## src/rtl/init_ram_arb_pkg.sv

```systemverilog
// Shared definitions for the init_ram controller/arbiter: state encoding,
// requester count and default RAM geometry.
package init_ram_pkg;

    localparam int NUM_REQ       = 2;
    localparam int DEF_DATAWIDTH = 32;
    localparam int DEF_ADDRWIDTH = 10;

    typedef enum logic [0:0] {
        ST_CLEAR = 1'b0,
        ST_RUN   = 1'b1
    } state_t;

endpackage

```

## src/rtl/init_ram_arb_if.sv

```systemverilog
// Requester-side and RAM-side signals of init_ram_arb, bundled as one bus.
// slave = the arbiter's view, master = the requesters and RAM around it.
interface init_ram_arb_if
    import init_ram_pkg::*;
#(
    parameter int DATAWIDTH = DEF_DATAWIDTH,
    parameter int ADDRWIDTH = DEF_ADDRWIDTH
);
    logic                 Busy;

    logic                 Req0;
    logic                 Gnt0;
    logic [ADDRWIDTH-1:0] Addr0;
    logic [DATAWIDTH-1:0] WData0;
    logic                 We0;
    logic                 RspValid0;

    logic                 Req1;
    logic                 Gnt1;
    logic [ADDRWIDTH-1:0] Addr1;
    logic [DATAWIDTH-1:0] WData1;
    logic                 We1;
    logic                 RspValid1;

    logic [DATAWIDTH-1:0] RData;

    logic [ADDRWIDTH-1:0] RamAddr;
    logic [DATAWIDTH-1:0] RamDataIn;
    logic                 RamWriteEnable;
    logic [DATAWIDTH-1:0] RamDataOut;

    modport slave (
        output Busy,
        input  Req0, Addr0, WData0, We0,
        output Gnt0, RspValid0,
        input  Req1, Addr1, WData1, We1,
        output Gnt1, RspValid1,
        output RData,
        output RamAddr, RamDataIn, RamWriteEnable,
        input  RamDataOut
    );

    modport master (
        input  Busy,
        output Req0, Addr0, WData0, We0,
        input  Gnt0, RspValid0,
        output Req1, Addr1, WData1, We1,
        input  Gnt1, RspValid1,
        input  RData,
        input  RamAddr, RamDataIn, RamWriteEnable,
        output RamDataOut
    );

endinterface

```

## src/rtl/rr_arb2.sv

```systemverilog
// Two-way round-robin arbiter. A lone request wins immediately; on a tie the
// port that did not win most recently is granted. The preference only moves
// when a grant is actually issued, so idle cycles do not disturb fairness.
module rr_arb2
    import init_ram_pkg::*;
(
    input  logic               clk,
    input  logic               rst,
    input  logic               en,
    input  logic [NUM_REQ-1:0] req,
    output logic [NUM_REQ-1:0] gnt
);

    // Index of the port that wins a tie; port 0 after reset.
    logic pref_reg;
    logic pref_next;

    // One-hot grant, suppressed entirely when disabled.
    always_comb begin
        gnt = '0;
        if (en) begin
            if (req == 2'b11) begin
                gnt = pref_reg ? 2'b10 : 2'b01;
            end else begin
                gnt = req;
            end
        end
    end

    // After a grant the other port becomes the preferred one.
    always_comb begin
        pref_next = pref_reg;
        if (gnt[0]) begin
            pref_next = 1'b1;
        end else if (gnt[1]) begin
            pref_next = 1'b0;
        end
    end

    // Preference register.
    always_ff @(posedge clk or posedge rst) begin
        if (rst) begin
            pref_reg <= 1'b0;
        end else begin
            pref_reg <= pref_next;
        end
    end

endmodule

```

## src/rtl/init_ram_arb.sv

```systemverilog
// Front end for a single-port, 1-cycle-read init_ram: optionally clears the
// whole array after reset, then shares the port between two requesters with
// round-robin grants and returns a one-cycle read-valid pulse per read.
module init_ram_arb
    import init_ram_pkg::*;
#(
    parameter int                   DATAWIDTH      = DEF_DATAWIDTH,
    parameter int                   ADDRWIDTH      = DEF_ADDRWIDTH,
    parameter bit                   CLEAR_ON_RESET = 1'b1,
    parameter logic [DATAWIDTH-1:0] CLEAR_VALUE    = '0
)(
    input  logic           Clk,
    input  logic           Rst,
    init_ram_arb_if.slave  bus
);

    localparam state_t RESET_STATE = CLEAR_ON_RESET ? ST_CLEAR : ST_RUN;

    state_t               state_reg;
    state_t               state_next;
    logic [ADDRWIDTH-1:0] cnt_reg;
    logic                 cnt_last;
    logic                 busy_reg;
    logic [NUM_REQ-1:0]   rsp_reg;
    logic [ADDRWIDTH-1:0] addr_hold_reg;

    logic [NUM_REQ-1:0]   req;
    logic [NUM_REQ-1:0]   gnt;
    logic [NUM_REQ-1:0]   we_vec;
    logic                 arb_en;

    logic [ADDRWIDTH-1:0] ram_addr;
    logic [DATAWIDTH-1:0] ram_wdata;
    logic                 ram_we;

    // Explicit all-ones terminal compare for the clear sweep.
    assign cnt_last = (cnt_reg == {ADDRWIDTH{1'b1}});
    assign req      = {bus.Req1, bus.Req0};
    assign we_vec   = {bus.We1, bus.We0};
    // No grants while clearing or while reset is asserted.
    assign arb_en   = (state_reg == ST_RUN) && !Rst;

    rr_arb2 u_arb (
        .clk (Clk),
        .rst (Rst),
        .en  (arb_en),
        .req (req),
        .gnt (gnt)
    );

    // State register.
    always_ff @(posedge Clk or posedge Rst) begin
        if (Rst) begin
            state_reg <= RESET_STATE;
        end else begin
            state_reg <= state_next;
        end
    end

    // Leave CLEAR once the last address has been written.
    always_comb begin
        state_next = state_reg;
        case (state_reg)
            ST_CLEAR: if (cnt_last) state_next = ST_RUN;
            ST_RUN:   state_next = ST_RUN;
            default:  state_next = RESET_STATE;
        endcase
    end

    // RAM port drive: clear sweep, else the granted port, else idle holding the address.
    always_comb begin
        ram_addr  = addr_hold_reg;
        ram_wdata = '0;
        ram_we    = 1'b0;
        if (state_reg == ST_CLEAR) begin
            ram_addr  = cnt_reg;
            ram_wdata = CLEAR_VALUE;
            ram_we    = 1'b1;
        end else if (gnt[0]) begin
            ram_addr  = bus.Addr0;
            ram_wdata = bus.WData0;
            ram_we    = bus.We0;
        end else if (gnt[1]) begin
            ram_addr  = bus.Addr1;
            ram_wdata = bus.WData1;
            ram_we    = bus.We1;
        end
    end

    // Clear counter, registered Busy and the idle address hold.
    always_ff @(posedge Clk or posedge Rst) begin
        if (Rst) begin
            cnt_reg       <= '0;
            busy_reg      <= CLEAR_ON_RESET;
            addr_hold_reg <= '0;
        end else begin
            if (state_reg == ST_CLEAR) begin
                cnt_reg <= cnt_last ? '0 : cnt_reg + ADDRWIDTH'(1);
            end
            busy_reg      <= (state_next == ST_CLEAR);
            addr_hold_reg <= ram_addr;
        end
    end

    // Read-valid pulse one cycle after a granted read; writes give none.
    always_ff @(posedge Clk or posedge Rst) begin
        if (Rst) begin
            rsp_reg <= '0;
        end else begin
            rsp_reg <= gnt & ~we_vec;
        end
    end

    assign bus.Busy           = busy_reg;
    assign bus.Gnt0           = gnt[0];
    assign bus.Gnt1           = gnt[1];
    assign bus.RspValid0      = rsp_reg[0];
    assign bus.RspValid1      = rsp_reg[1];
    assign bus.RData          = bus.RamDataOut;
    assign bus.RamAddr        = ram_addr;
    assign bus.RamDataIn      = ram_wdata;
    assign bus.RamWriteEnable = ram_we;

endmodule

```

## src/flat_wrapper.sv

```systemverilog
// flat-port wrapper written by rule: the top's interface ports become plain ports
module init_ram_arb_flat import init_ram_pkg::*;
#(
    parameter int                   DATAWIDTH      = DEF_DATAWIDTH,
    parameter int                   ADDRWIDTH      = DEF_ADDRWIDTH,
    parameter bit                   CLEAR_ON_RESET = 1'b1,
    parameter logic [DATAWIDTH-1:0] CLEAR_VALUE    = '0
)
  (Clk, Rst, bus_Busy, bus_Req0, bus_Addr0, bus_WData0, bus_We0, bus_Gnt0, bus_RspValid0, bus_Req1, bus_Addr1, bus_WData1, bus_We1, bus_Gnt1, bus_RspValid1, bus_RData, bus_RamAddr, bus_RamDataIn, bus_RamWriteEnable, bus_RamDataOut);
  init_ram_arb_if #(.DATAWIDTH(DATAWIDTH), .ADDRWIDTH(ADDRWIDTH)) bus_i ();
  input  logic Clk;
  input  logic Rst;
  output wire logic [$bits(bus_i.Busy)-1:0] bus_Busy;
  input wire logic [$bits(bus_i.Req0)-1:0] bus_Req0;
  input wire logic [$bits(bus_i.Addr0)-1:0] bus_Addr0;
  input wire logic [$bits(bus_i.WData0)-1:0] bus_WData0;
  input wire logic [$bits(bus_i.We0)-1:0] bus_We0;
  output wire logic [$bits(bus_i.Gnt0)-1:0] bus_Gnt0;
  output wire logic [$bits(bus_i.RspValid0)-1:0] bus_RspValid0;
  input wire logic [$bits(bus_i.Req1)-1:0] bus_Req1;
  input wire logic [$bits(bus_i.Addr1)-1:0] bus_Addr1;
  input wire logic [$bits(bus_i.WData1)-1:0] bus_WData1;
  input wire logic [$bits(bus_i.We1)-1:0] bus_We1;
  output wire logic [$bits(bus_i.Gnt1)-1:0] bus_Gnt1;
  output wire logic [$bits(bus_i.RspValid1)-1:0] bus_RspValid1;
  output wire logic [$bits(bus_i.RData)-1:0] bus_RData;
  output wire logic [$bits(bus_i.RamAddr)-1:0] bus_RamAddr;
  output wire logic [$bits(bus_i.RamDataIn)-1:0] bus_RamDataIn;
  output wire logic [$bits(bus_i.RamWriteEnable)-1:0] bus_RamWriteEnable;
  input wire logic [$bits(bus_i.RamDataOut)-1:0] bus_RamDataOut;
  assign bus_Busy = bus_i.Busy;
  assign bus_i.Req0 = bus_Req0;
  assign bus_i.Addr0 = bus_Addr0;
  assign bus_i.WData0 = bus_WData0;
  assign bus_i.We0 = bus_We0;
  assign bus_Gnt0 = bus_i.Gnt0;
  assign bus_RspValid0 = bus_i.RspValid0;
  assign bus_i.Req1 = bus_Req1;
  assign bus_i.Addr1 = bus_Addr1;
  assign bus_i.WData1 = bus_WData1;
  assign bus_i.We1 = bus_We1;
  assign bus_Gnt1 = bus_i.Gnt1;
  assign bus_RspValid1 = bus_i.RspValid1;
  assign bus_RData = bus_i.RData;
  assign bus_RamAddr = bus_i.RamAddr;
  assign bus_RamDataIn = bus_i.RamDataIn;
  assign bus_RamWriteEnable = bus_i.RamWriteEnable;
  assign bus_i.RamDataOut = bus_RamDataOut;
  init_ram_arb #(.DATAWIDTH(DATAWIDTH), .ADDRWIDTH(ADDRWIDTH), .CLEAR_ON_RESET(CLEAR_ON_RESET), .CLEAR_VALUE(CLEAR_VALUE)) u_core (.Clk(Clk), .Rst(Rst), .bus(bus_i));
endmodule
```

## config.mk

```make
export PLATFORM = ihp-sg13g2
export DESIGN_NAME = init_ram_arb_flat
export DESIGN_NICKNAME = d
export VERILOG_FILES = /design/src/rtl/init_ram_arb_pkg.sv /design/src/rtl/init_ram_arb_if.sv /design/src/rtl/rr_arb2.sv /design/src/rtl/init_ram_arb.sv /design/src/flat_wrapper.sv
export SDC_FILE = /design/constraint.sdc
export NUM_CORES = 1
export LEC_CHECK = 0
export BUFFER_PORTS_ARGS = -buffer_cell sg13g2_buf_2
export CORE_MARGIN = 20
export CORE_UTILIZATION = 35
export CTS_CLUSTER_DIAMETER = 60
export DETAILED_ROUTE_END_ITERATION = 8
export PLACE_DENSITY_LB_ADDON = 0.25
export RECOVER_POWER = 50
export SLEW_MARGIN = 20
export SYNTH_ARGS = -nofsm -noshare
export SYNTH_HDL_FRONTEND = slang
export SYNTH_HIERARCHICAL = 1
export SYNTH_SLANG_ARGS = --single-unit
```

## constraint.sdc

```tcl
create_clock -name Clk -period 2.59 [get_ports Clk]
set_input_delay 0.259 -clock Clk [delete_from_list [all_inputs] [get_ports Clk]]
set_output_delay 0.259 -clock Clk [all_outputs]
set_load 0.05 [all_outputs]
```

==> impl_metrics.json, run 1 <==
{
  "syn-mean-instance-area_um2": 14.2,
  "dpl_worst_slack_ns": 0.685,
  "via_per_inst": 5.42,
  "timing.final.max_slew_violations": 0,
  "ctsLongestPathBuffers": 2,
  "worst_tran_pin_value_ns": 0.324,
  "die_height_um": 137,
  "cts_repair_resize_count": 0,
  "post_synth_num_cell_types": 25,
  "drv_fanout": 0,
  "critical_path.startpoint_type": "register",
  "grt_pass1_wl_um": 14300,
  "cts.repair_timing.setup_buffer_count": 0,
  "final_design_area_no_fill_um2": 4330,
  "fin_setup_tns_ns": 0,
  "io_buffers": 137,
  "clk_pin_slew_worst_paths_ns": 0.05,
  "ys_seq_area_share_pct": 37.3,
  "initial_antenna_violation_count": 0,
  "final_common_cell": "buf_2",
  "synth_comb_area_leader": "simple AND/OR/NAND/NOR gates",
  "ys_top_cells_by_area": "dfrbpq_1 (37%), a22oi_1 (11%), nor2b_1 (9.4%)",
  "drive_above_1_share_pct": 39.7,
  "num_tap_cells": 0,
  "initial_core_util_pct": 37.5,
  "timing.final.setup_violations": 0,
  "postRouteAntennaNets": 0,
  "std_cell_rows": 24,
  "synth.cell_area_um2": 3280,
  "worst_path_required_ns": 2.33,
  "core_area_um2": 8750,
  "worst_vdd_ir_v": 0.00133,
  "hold_slack_ns": 0.181,
  "avgRoutedWirePerCell_um": 27.7,
  "worst_setup_margin_ns": 0.515,
  "synthesis.nets": 353,
  "io_pins": 202,
  "dieArea_um2": 18700,
  "remaining_drc_errors": 0,
  "relSlewSlack_pct": 87.1,
  "finalClockSkew_ns": 0.00670,
  "drv_cap": 0,
  "final_report_hold_violation_count": 0,
  "cp_max_fo": 8,
  "final_nets": 471,
  "achievable-frequency_ghz": 0.482,
  "grtUsageTotal_pct": 6.87,
  "yosys.area_share.simple_pct": 20.9,
  "synth_compound_gate_area_share_pct": 17.1,
  "grt_setup_unrepaired": "false",
  "timing.setup.critical_path_class": "register to primary output",
  "power.density_cell_area_nw_per_um2": 167,
  "insertedDiodeCount": 0,
  "synth.top_cell.area_share_pct": 37.3,
  "yosys.area_share.xor_xnor_pct": 4.42,
  "first_global_vias": 1975,
  "post-dp-hpwl_um": 8340,
  "tritoncts": "done",
  "post-synth-top-area-cell": "dfrbpq_1",
  "wl_um": 9690,
  "drt_pre_antenna_iters": 4,
  "cellLeakagePower_nw": 298,
  "outcome": "finished, final reports clean",
  "worstHoldPathType": "input pin to register",
  "ctsRootBufferMaster": "buf_4",
  "grt_max_degree": 9,
  "most_frequent_cells_in_the_layout": "buf_2 (133), nor2b_1 (35), a22oi_1 (33)",
  "min_period_ns": 2.08,
  "data_arrival_time_of_the_critical_path_ns": 1.82,
  "fp.dieW_um": 137,
  "cts.sink_count": 25,
  "worstSetupEndpointType": "primary output",
  "post_synth_inst_count": 231,
  "via_count": 1897,
  "cts_hold_buffers": 0,
  "synth_seq_cells": 25,
  "final_min_period_over_clock_period_pct": 80.1,
  "total_global_routing_overflow": 0,
  "cts_bufs_inserted": 5,
  "portion_of_netlist_area_occupied_by_mux_cells_pct": 6.08,
  "final_gp_congestion": 0.653,
  "area.growth.synth_to_final_pct": 31.8,
  "cts_htree_levels": 2,
  "worst_skew_pair.late_latency_ns": 0.19,
  "dpl_cell_area_um2": 4260,
  "yosys_warnings": 5,
  "drt_iter0_drc": 91
}
synthesized netlist by cell type (all sizes together):
cell type,count
nand2,5
dfrbpq,25
inv,4
nor3,2
nor2b,36
mux2,11
or2,2
o21ai,18
xor2,3
buf,50
xnor2,7
and2,3
a21o,1
a21oi,3
nand2b,10
and4,1
nand3,3
nor2,11
a22oi,33
nand4,3
worst paths after layout:
kind	start	end	slack [ns]	cells after the start
worst max register to register	u_core/state_reg$_DFF_PP0_	u_core/addr_hold_reg[6]$_DFF_PP0_	1.04	8
min in group asynchronous	Rst	u_core/u_arb/pref_reg$_DFFE_PP0P_	0.28	2
max in group asynchronous	Rst	u_core/addr_hold_reg[2]$_DFF_PP0_	1.70	4
worst min-delay path	bus_We1	u_core/rsp_reg[1]$_DFF_PP0_	0.18	2
worst min register to register	u_core/cnt_reg[0]$_DFFE_PP0N_	u_core/cnt_reg[0]$_DFFE_PP0N_	0.29	1
worst max-delay path	u_core/state_reg$_DFF_PP0_	bus_RamDataIn[28]	0.51	9
cell families (layout without fill, tap and decap cells):
family,after synthesis,in the layout
AND/OR/NAND/NOR,76,76
buffers and inverters,54,173
flip-flops,25,25
XOR/XNOR,10,10
multiplexers,11,11
AO/OA/AOI/OAI,55,55
worst max-delay path, cell delays in order, from the launching register on:
cell and delay, ns:
dfrbpq_1 0.24, nor2b_1 0.17, nand2_1 0.07, a21oi_1 0.27
buf_1 0.20, buf_1 0.14, buf_1 0.17, a22oi_1 0.11
nor2b_1 0.08, buf_2 0.16
through the flow:
step                      cells  utilization [%]  power [W]
after floorplan             231                -   0.000573
after global placement      342             48.6   0.000568
after detailed placement    342             48.6   0.000569
after CTS                   350             49.6   0.000727
after global routing        350             49.4   0.000745
final                       350             49.4   0.000722
routing by layer:
layer,up-vias,wire length (um),GRT usage (%)
Metal1,1014,-,-
Metal2,842,4620,15.1
Metal3,41,4940,12.4
Metal4,0,126,0.295
Metal5,-,0,0
power by group:
group / internal [W] / switching, W
registers: 0.000510 / 0
clock network: 0.0000749 / 0.0000851
logic: 0.0000341 / 0.0000178
layout make-up:
type,count,area (um^2)
Fill cell,541,4430
Multi-Input combinational cell,152,1580
Timing Repair Buffer,161,1410
Sequential cell,25,1220
Clock buffer,5,72.6
Inverter,4,21.8
Clock inverter,3,16.3
Note: power is estimated with default switching activity, not from simulation.
==> run 2: changes to the inputs <==
Clock period 2.59 ns to 2.2 ns, I/O delays scaled along.
==> run 2 against run 1 <==
Clock power is 19% higher. Setup slack worse by 0.30 ns. Critical path depth stayed put. First-iteration DRC count is 11% lower. Global-route usage is 0.11 points higher. Wire length is 1.6% higher. Largest power group unchanged. Clock skew is 0.0037 ns lower. Core utilization is 0.17 points higher. Die area stayed put.
==> impl_metrics.json, run 2 (synthesis results as in run 1) <==
{
  "die_height_um": 137,
  "cts_repair_resize_count": 0,
  "worst_vdd_ir_v": 0.00151,
  "initial_antenna_violation_count": 0,
  "cellLeakagePower_nw": 296,
  "final_min_period_over_clock_period_pct": 90.0,
  "relSlewSlack_pct": 85.8,
  "cts_htree_levels": 2,
  "io_buffers": 137,
  "io_pins": 202,
  "timing.final.max_slew_violations": 0,
  "via_per_inst": 5.55,
  "area.growth.synth_to_final_pct": 32.3,
  "final_report_hold_violation_count": 0,
  "critical_path.startpoint_type": "register",
  "fp.dieW_um": 137,
  "wirelength_metal2_um": 4720,
  "power.total_w": 0.000851,
  "drive_above_1_share_pct": 39.5,
  "clk_pin_slew_worst_paths_ns": 0.05,
  "fin_setup_tns_ns": 0,
  "final_common_cell": "buf_2",
  "grt_max_degree": 9,
  "grt_pass1_wl_um": 14500,
  "finalClockSkew_ns": 0.00298,
  "drt_iter0_drc": 81,
  "cts.sink_count": 25,
  "fin_cells": 352,
  "drv_cap": 0,
  "via_count": 1953,
  "n_fill_cell": 551,
  "dpl_worst_slack_ns": 0.427,
  "most_frequent_cells_in_the_layout": "buf_2 (133), nor2b_1 (35), a22oi_1 (33)",
  "worst_setup_margin_ns": 0.219,
  "achievable-frequency_ghz": 0.505,
  "num_tap_cells": 0,
  "timing.setup.critical_path_class": "register to primary output",
  "ctsLongestPathBuffers": 2,
  "dieArea_um2": 18700,
  "first_global_vias": 2023,
  "core_area_um2": 8750,
  "dr_wl_metal4_um": 122,
  "data_arrival_time_of_the_critical_path_ns": 1.76,
  "cts_bufs_inserted": 5,
  "worst_tran_pin_value_ns": 0.355,
  "grt_setup_unrepaired": "false",
  "cts.repair_timing.setup_buffer_count": 0,
  "initial_core_util_pct": 37.5,
  "insertedDiodeCount": 0,
  "wl_um": 9850,
  "total_global_routing_overflow": 0,
  "worstSetupEndpointType": "primary output",
  "tritoncts": "done",
  "post-dp-hpwl_um": 8500,
  "final_nets": 473,
  "worst_path_required_ns": 1.98,
  "final_gp_congestion": 0.642,
  "timing.final.setup_violations": 0,
  "std_cell_rows": 24,
  "postRouteAntennaNets": 0,
  "hold_slack_ns": 0.142,
  "drt_pre_antenna_iters": 4,
  "dp.cells": 344,
  "grtUsageTotal_pct": 6.97,
  "power.density_cell_area_nw_per_um2": 196,
  "remaining_drc_errors": 0,
  "cts_hold_buffers": 0,
  "drv_fanout": 0,
  "ctsRootBufferMaster": "buf_4",
  "outcome": "finished, final reports clean",
  "area_of_combinational_cells_with_multiple_inputs_um2": 1580,
  "worstHoldPathType": "input pin to register",
  "avgRoutedWirePerCell_um": 28.0,
  "worst_skew_pair.late_latency_ns": 0.20,
  "min_period_ns": 1.98,
  "wl_metal3_um": 5010,
  "cp_max_fo": 8,
  "sequential_cell_area_um2": 1220
}
run 2: cell count changes in the layout (fill, tap and decap cells not counted):
cell | before | now
buf_1 | 28 | 30
run 2: layout make-up:
| class | count | share of cell area (%) |
|---|---|---|
| Clock buffer | 5 | 1.67 |
| Clock inverter | 3 | 0.376 |
| Inverter | 4 | 0.501 |
| Multi-Input combinational cell | 152 | 36.4 |
| Sequential cell | 25 | 28.2 |
| Timing Repair Buffer | 163 | 32.8 |
run 2: path summary, 6_finish.rpt:
kind                            depth (start not counted)                                end                          start  slack, ns
worst max-delay path                                    9                   bus_RamDataIn[8]     u_core/state_reg$_DFF_PP0_       0.22
worst min-delay path                                    2        u_core/rsp_reg[0]$_DFF_PP0_                        bus_We0       0.14
worst max register to register                          7  u_core/addr_hold_reg[9]$_DFF_PP0_     u_core/state_reg$_DFF_PP0_       0.73
worst min register to register                          1      u_core/cnt_reg[0]$_DFFE_PP0N_  u_core/cnt_reg[0]$_DFFE_PP0N_       0.29
max in group asynchronous                               4  u_core/addr_hold_reg[3]$_DFF_PP0_                            Rst       1.30
min in group asynchronous                               2  u_core/u_arb/pref_reg$_DFFE_PP0P_                            Rst       0.24
run 2: per-layer routing:
layer | GRT usage (%) | share of wire, % | vias to the layer above
Metal4 | 0.295 | 1.2 | 0
Metal5 | 0 | 0 | -
Metal2 | 15.5 | 48 | 902
Metal1 | - | - | 1017
Metal3 | 12.5 | 51 | 34
run 2: per-stage QoR:
step / utilization [%] / instance area, um^2
after floorplan: - / 3280
after global routing: 49.6 / 4340
after detailed placement: 48.8 / 4270
after global placement: 48.8 / 4270
final: 49.6 / 4340
after CTS: 49.8 / 4360
run 2: power breakdown:
group	switching, W	internal, W
Sequential	0	0.000600
Combinational	0.0000206	0.0000402
Clock	0.000102	0.0000882
run 2: worst max-delay path: stages, from the launching register on:
cell,delay (ns)
dfrbpq_1,0.23
nor2b_1,0.16
and2_1,0.13
and2_1,0.18
nor2b_2,0.18
buf_1,0.15
buf_1,0.20
a22oi_1,0.10
nor2b_1,0.08
buf_2,0.16
==> run 3: changes to the inputs <==
Settings changed: CELL_PAD_IN_SITES_DETAIL_PLACEMENT from default to 2, CELL_PAD_IN_SITES_GLOBAL_PLACEMENT from default to 2, CORE_UTILIZATION 35 to 20, RECOVER_POWER 50 to 100.
==> run 3 against run 2 <==
First-iteration DRC count shrank 47%. Via count shrank 0.82%. Sequential share of layout area grew 0.071 points. Largest power group unchanged. Worst hold slack gained 0.0026 ns.
==> impl_metrics.json, run 3 (synthesis results as in run 1) <==
{
  "timing.final.max_slew_violations": 0,
  "drv_cap": 0,
  "achievable-frequency_ghz": 0.498,
  "crit_end": "bus_RamDataIn[30]",
  "worst_skew_pair.late_latency_ns": 0.19,
  "total_global_routing_overflow": 0,
  "final_common_cell": "buf_2",
  "grt_util_metal2_pct": 12.9,
  "timing.setup.critical_path_class": "register to primary output",
  "drive_above_1_share_pct": 32.3,
  "fin_setup_tns_ns": 0,
  "final_min_period_over_clock_period_pct": 91.2,
  "timing.critical_path.mode_cell": "buf_1",
  "n_fill_cell": 1211,
  "grt_max_degree": 9,
  "cts_bufs_inserted": 5,
  "data_arrival_time_of_the_critical_path_ns": 1.79,
  "critical_path.startpoint_type": "register",
  "io_buffers": 137,
  "grtUsagemetal4_pct": 0.0484,
  "fin_cells": 356,
  "cellLeakagePower_nw": 726,
  "first_global_vias": 2126,
  "cp_max_fo": 8,
  "cts.sink_count": 25,
  "min_period_ns": 2.01,
  "grt_setup_unrepaired": "false",
  "worst_vdd_ir_v": 0.00249,
  "worst_path_required_ns": 1.98,
  "wl_um": 11900,
  "worst_tran_pin_value_ns": 0.366,
  "timing.rr.end": "u_core/addr_hold_reg[9]$_DFF_PP0_",
  "power.density_cell_area_nw_per_um2": 198,
  "hold_slack_ns": 0.144,
  "ctsLongestPathBuffers": 2,
  "area.growth.synth_to_final_pct": 32.0,
  "io_pins": 202,
  "ff2ff_path_depth": 7,
  "via_count": 1937,
  "drv_fanout": 0,
  "initial_antenna_violation_count": 0,
  "final_nets": 477,
  "clk_pin_slew_worst_paths_ns": 0.05,
  "top_usage_layer": "Metal2",
  "timing.final.setup_violations": 0,
  "ctsRootBufferMaster": "buf_4",
  "worst_path_max_delay_cell": "dfrbpq_1",
  "final_gp_congestion": 0.589,
  "crit_chain": "nor2b_1 -> and2_1 -> and2_2 -> nor2b_2 -> buf_1 -> buf_1 -> a22oi_1 -> nor2b_1 -> buf_1",
  "sequential_cell_area_um2": 1220,
  "dp.cells": 343,
  "area_of_combinational_cells_with_multiple_inputs_um2": 1590,
  "outcome": "finished, final reports clean",
  "initial_core_util_pct": 20.6,
  "drt_iter0_drc": 43,
  "crit_cells": 9,
  "num_tap_cells": 0,
  "insertedDiodeCount": 0,
  "finalClockSkew_ns": 0.00402,
  "post-dp-hpwl_um": 10300,
  "fp.dieW_um": 168,
  "worstHoldPathType": "input pin to register",
  "worstSetupEndpointType": "primary output",
  "most_frequent_cells_in_the_layout": "buf_2 (107), buf_1 (60), nor2b_1 (35)",
  "cts_htree_levels": 2,
  "grt_pass1_wl_um": 17100,
  "std_cell_rows": 33,
  "global_route.usage.metal3_pct": 9.41,
  "timing.rr.start": "u_core/state_reg$_DFF_PP0_",
  "dieArea_um2": 28300,
  "grtUsageTotal_pct": 5.50,
  "die_height_um": 168,
  "relSlewSlack_pct": 85.4,
  "timing.reg2reg.setup_slack_ns": 0.66,
  "cp_launch_point": "u_core/state_reg$_DFF_PP0_",
  "cts_hold_buffers": 0,
  "drt_pre_antenna_iters": 4,
  "postRouteAntennaNets": 0,
  "remaining_drc_errors": 0,
  "final_report_hold_violation_count": 0,
  "via_per_inst": 5.44,
  "tritoncts": "done",
  "core_area_um2": 15900,
  "avgRoutedWirePerCell_um": 33.5,
  "cp.buffers_inverters": 3,
  "critical-path-top-delay-family": "simple AND/OR/NAND/NOR gates",
  "timing.critical_path.slowest_cell_delay_ns": 0.26
}
[run 3: worst register-to-register path, stage by stage (launching register included)]
cell,delay (ns)
dfrbpq_1,0.26
nor2b_1,0.19
and2_1,0.13
and2_2,0.17
buf_1,0.25
mux2_1,0.22
nor2_1,0.08
o21ai_1,0.11
[run 3: repair_timing]
action / 4_1_cts / 5_1_grt
endpoints found under the setup margin: 0 / 11
gates resized for setup: 0 / 6
setup buffers: 0 / 5
[run 3: worst min path at each step]
stage	startpoint	end	slack, ns	depth (start not counted)
detailed placement	u_core/cnt_reg[0]$_DFFE_PP0N_	u_core/cnt_reg[0]$_DFFE_PP0N_	0.29	1
floorplan	u_core/cnt_reg[0]$_DFFE_PP0N_	u_core/cnt_reg[0]$_DFFE_PP0N_	0.26	1
global route	bus_We0	u_core/rsp_reg[0]$_DFF_PP0_	0.13	2
CTS	bus_We0	u_core/rsp_reg[0]$_DFF_PP0_	0.14	2
global placement	u_core/cnt_reg[0]$_DFFE_PP0N_	u_core/cnt_reg[0]$_DFFE_PP0N_	0.28	1
finish	bus_We0	u_core/rsp_reg[0]$_DFF_PP0_	0.14	2
[run 3: cell type report]
class                           instances  share of cell area (%)
Clock buffer                            5                    1.68
Inverter                                4                   0.503
Timing Repair Buffer                  167                    32.5
Clock inverter                          3                   0.377
Sequential cell                        25                    28.3
Multi-Input combinational cell        152                    36.7
[run 3: metrics by stage]
| stage | setup WS, ns | area (um^2) | power, W | util [%] |
|---|---|---|---|---|
| floorplan | 0.232 | 3280 | 0.000674 | - |
| global placement | 0.366 | 4270 | 0.000669 | 26.8 |
| detailed placement | 0.253 | 4270 | 0.000671 | 26.8 |
| CTS | 0.0148 | 4350 | 0.000865 | 27.3 |
| global route | 0.0270 | 4330 | 0.000885 | 27.2 |
| finish | 0.193 | 4330 | 0.000856 | 27.2 |
[run 3: metal layers]
metal	vias up	wire (um)	share of wire (%)
Metal1	1031	-	-
Metal2	894	6090	51
Metal3	12	5780	48
Metal4	0	60	0.50
Metal5	-	0	0
[run 3: report_power, final]
group / switching [W] / internal (W) / total, W
Combinational: 0.0000223 / 0.0000402 / 0.0000625
Sequential: 0 / 0.000600 / 0.000600
Clock: 0.000104 / 0.0000883 / 0.000193
Total: 0.000127 / 0.000728 / 0.000856
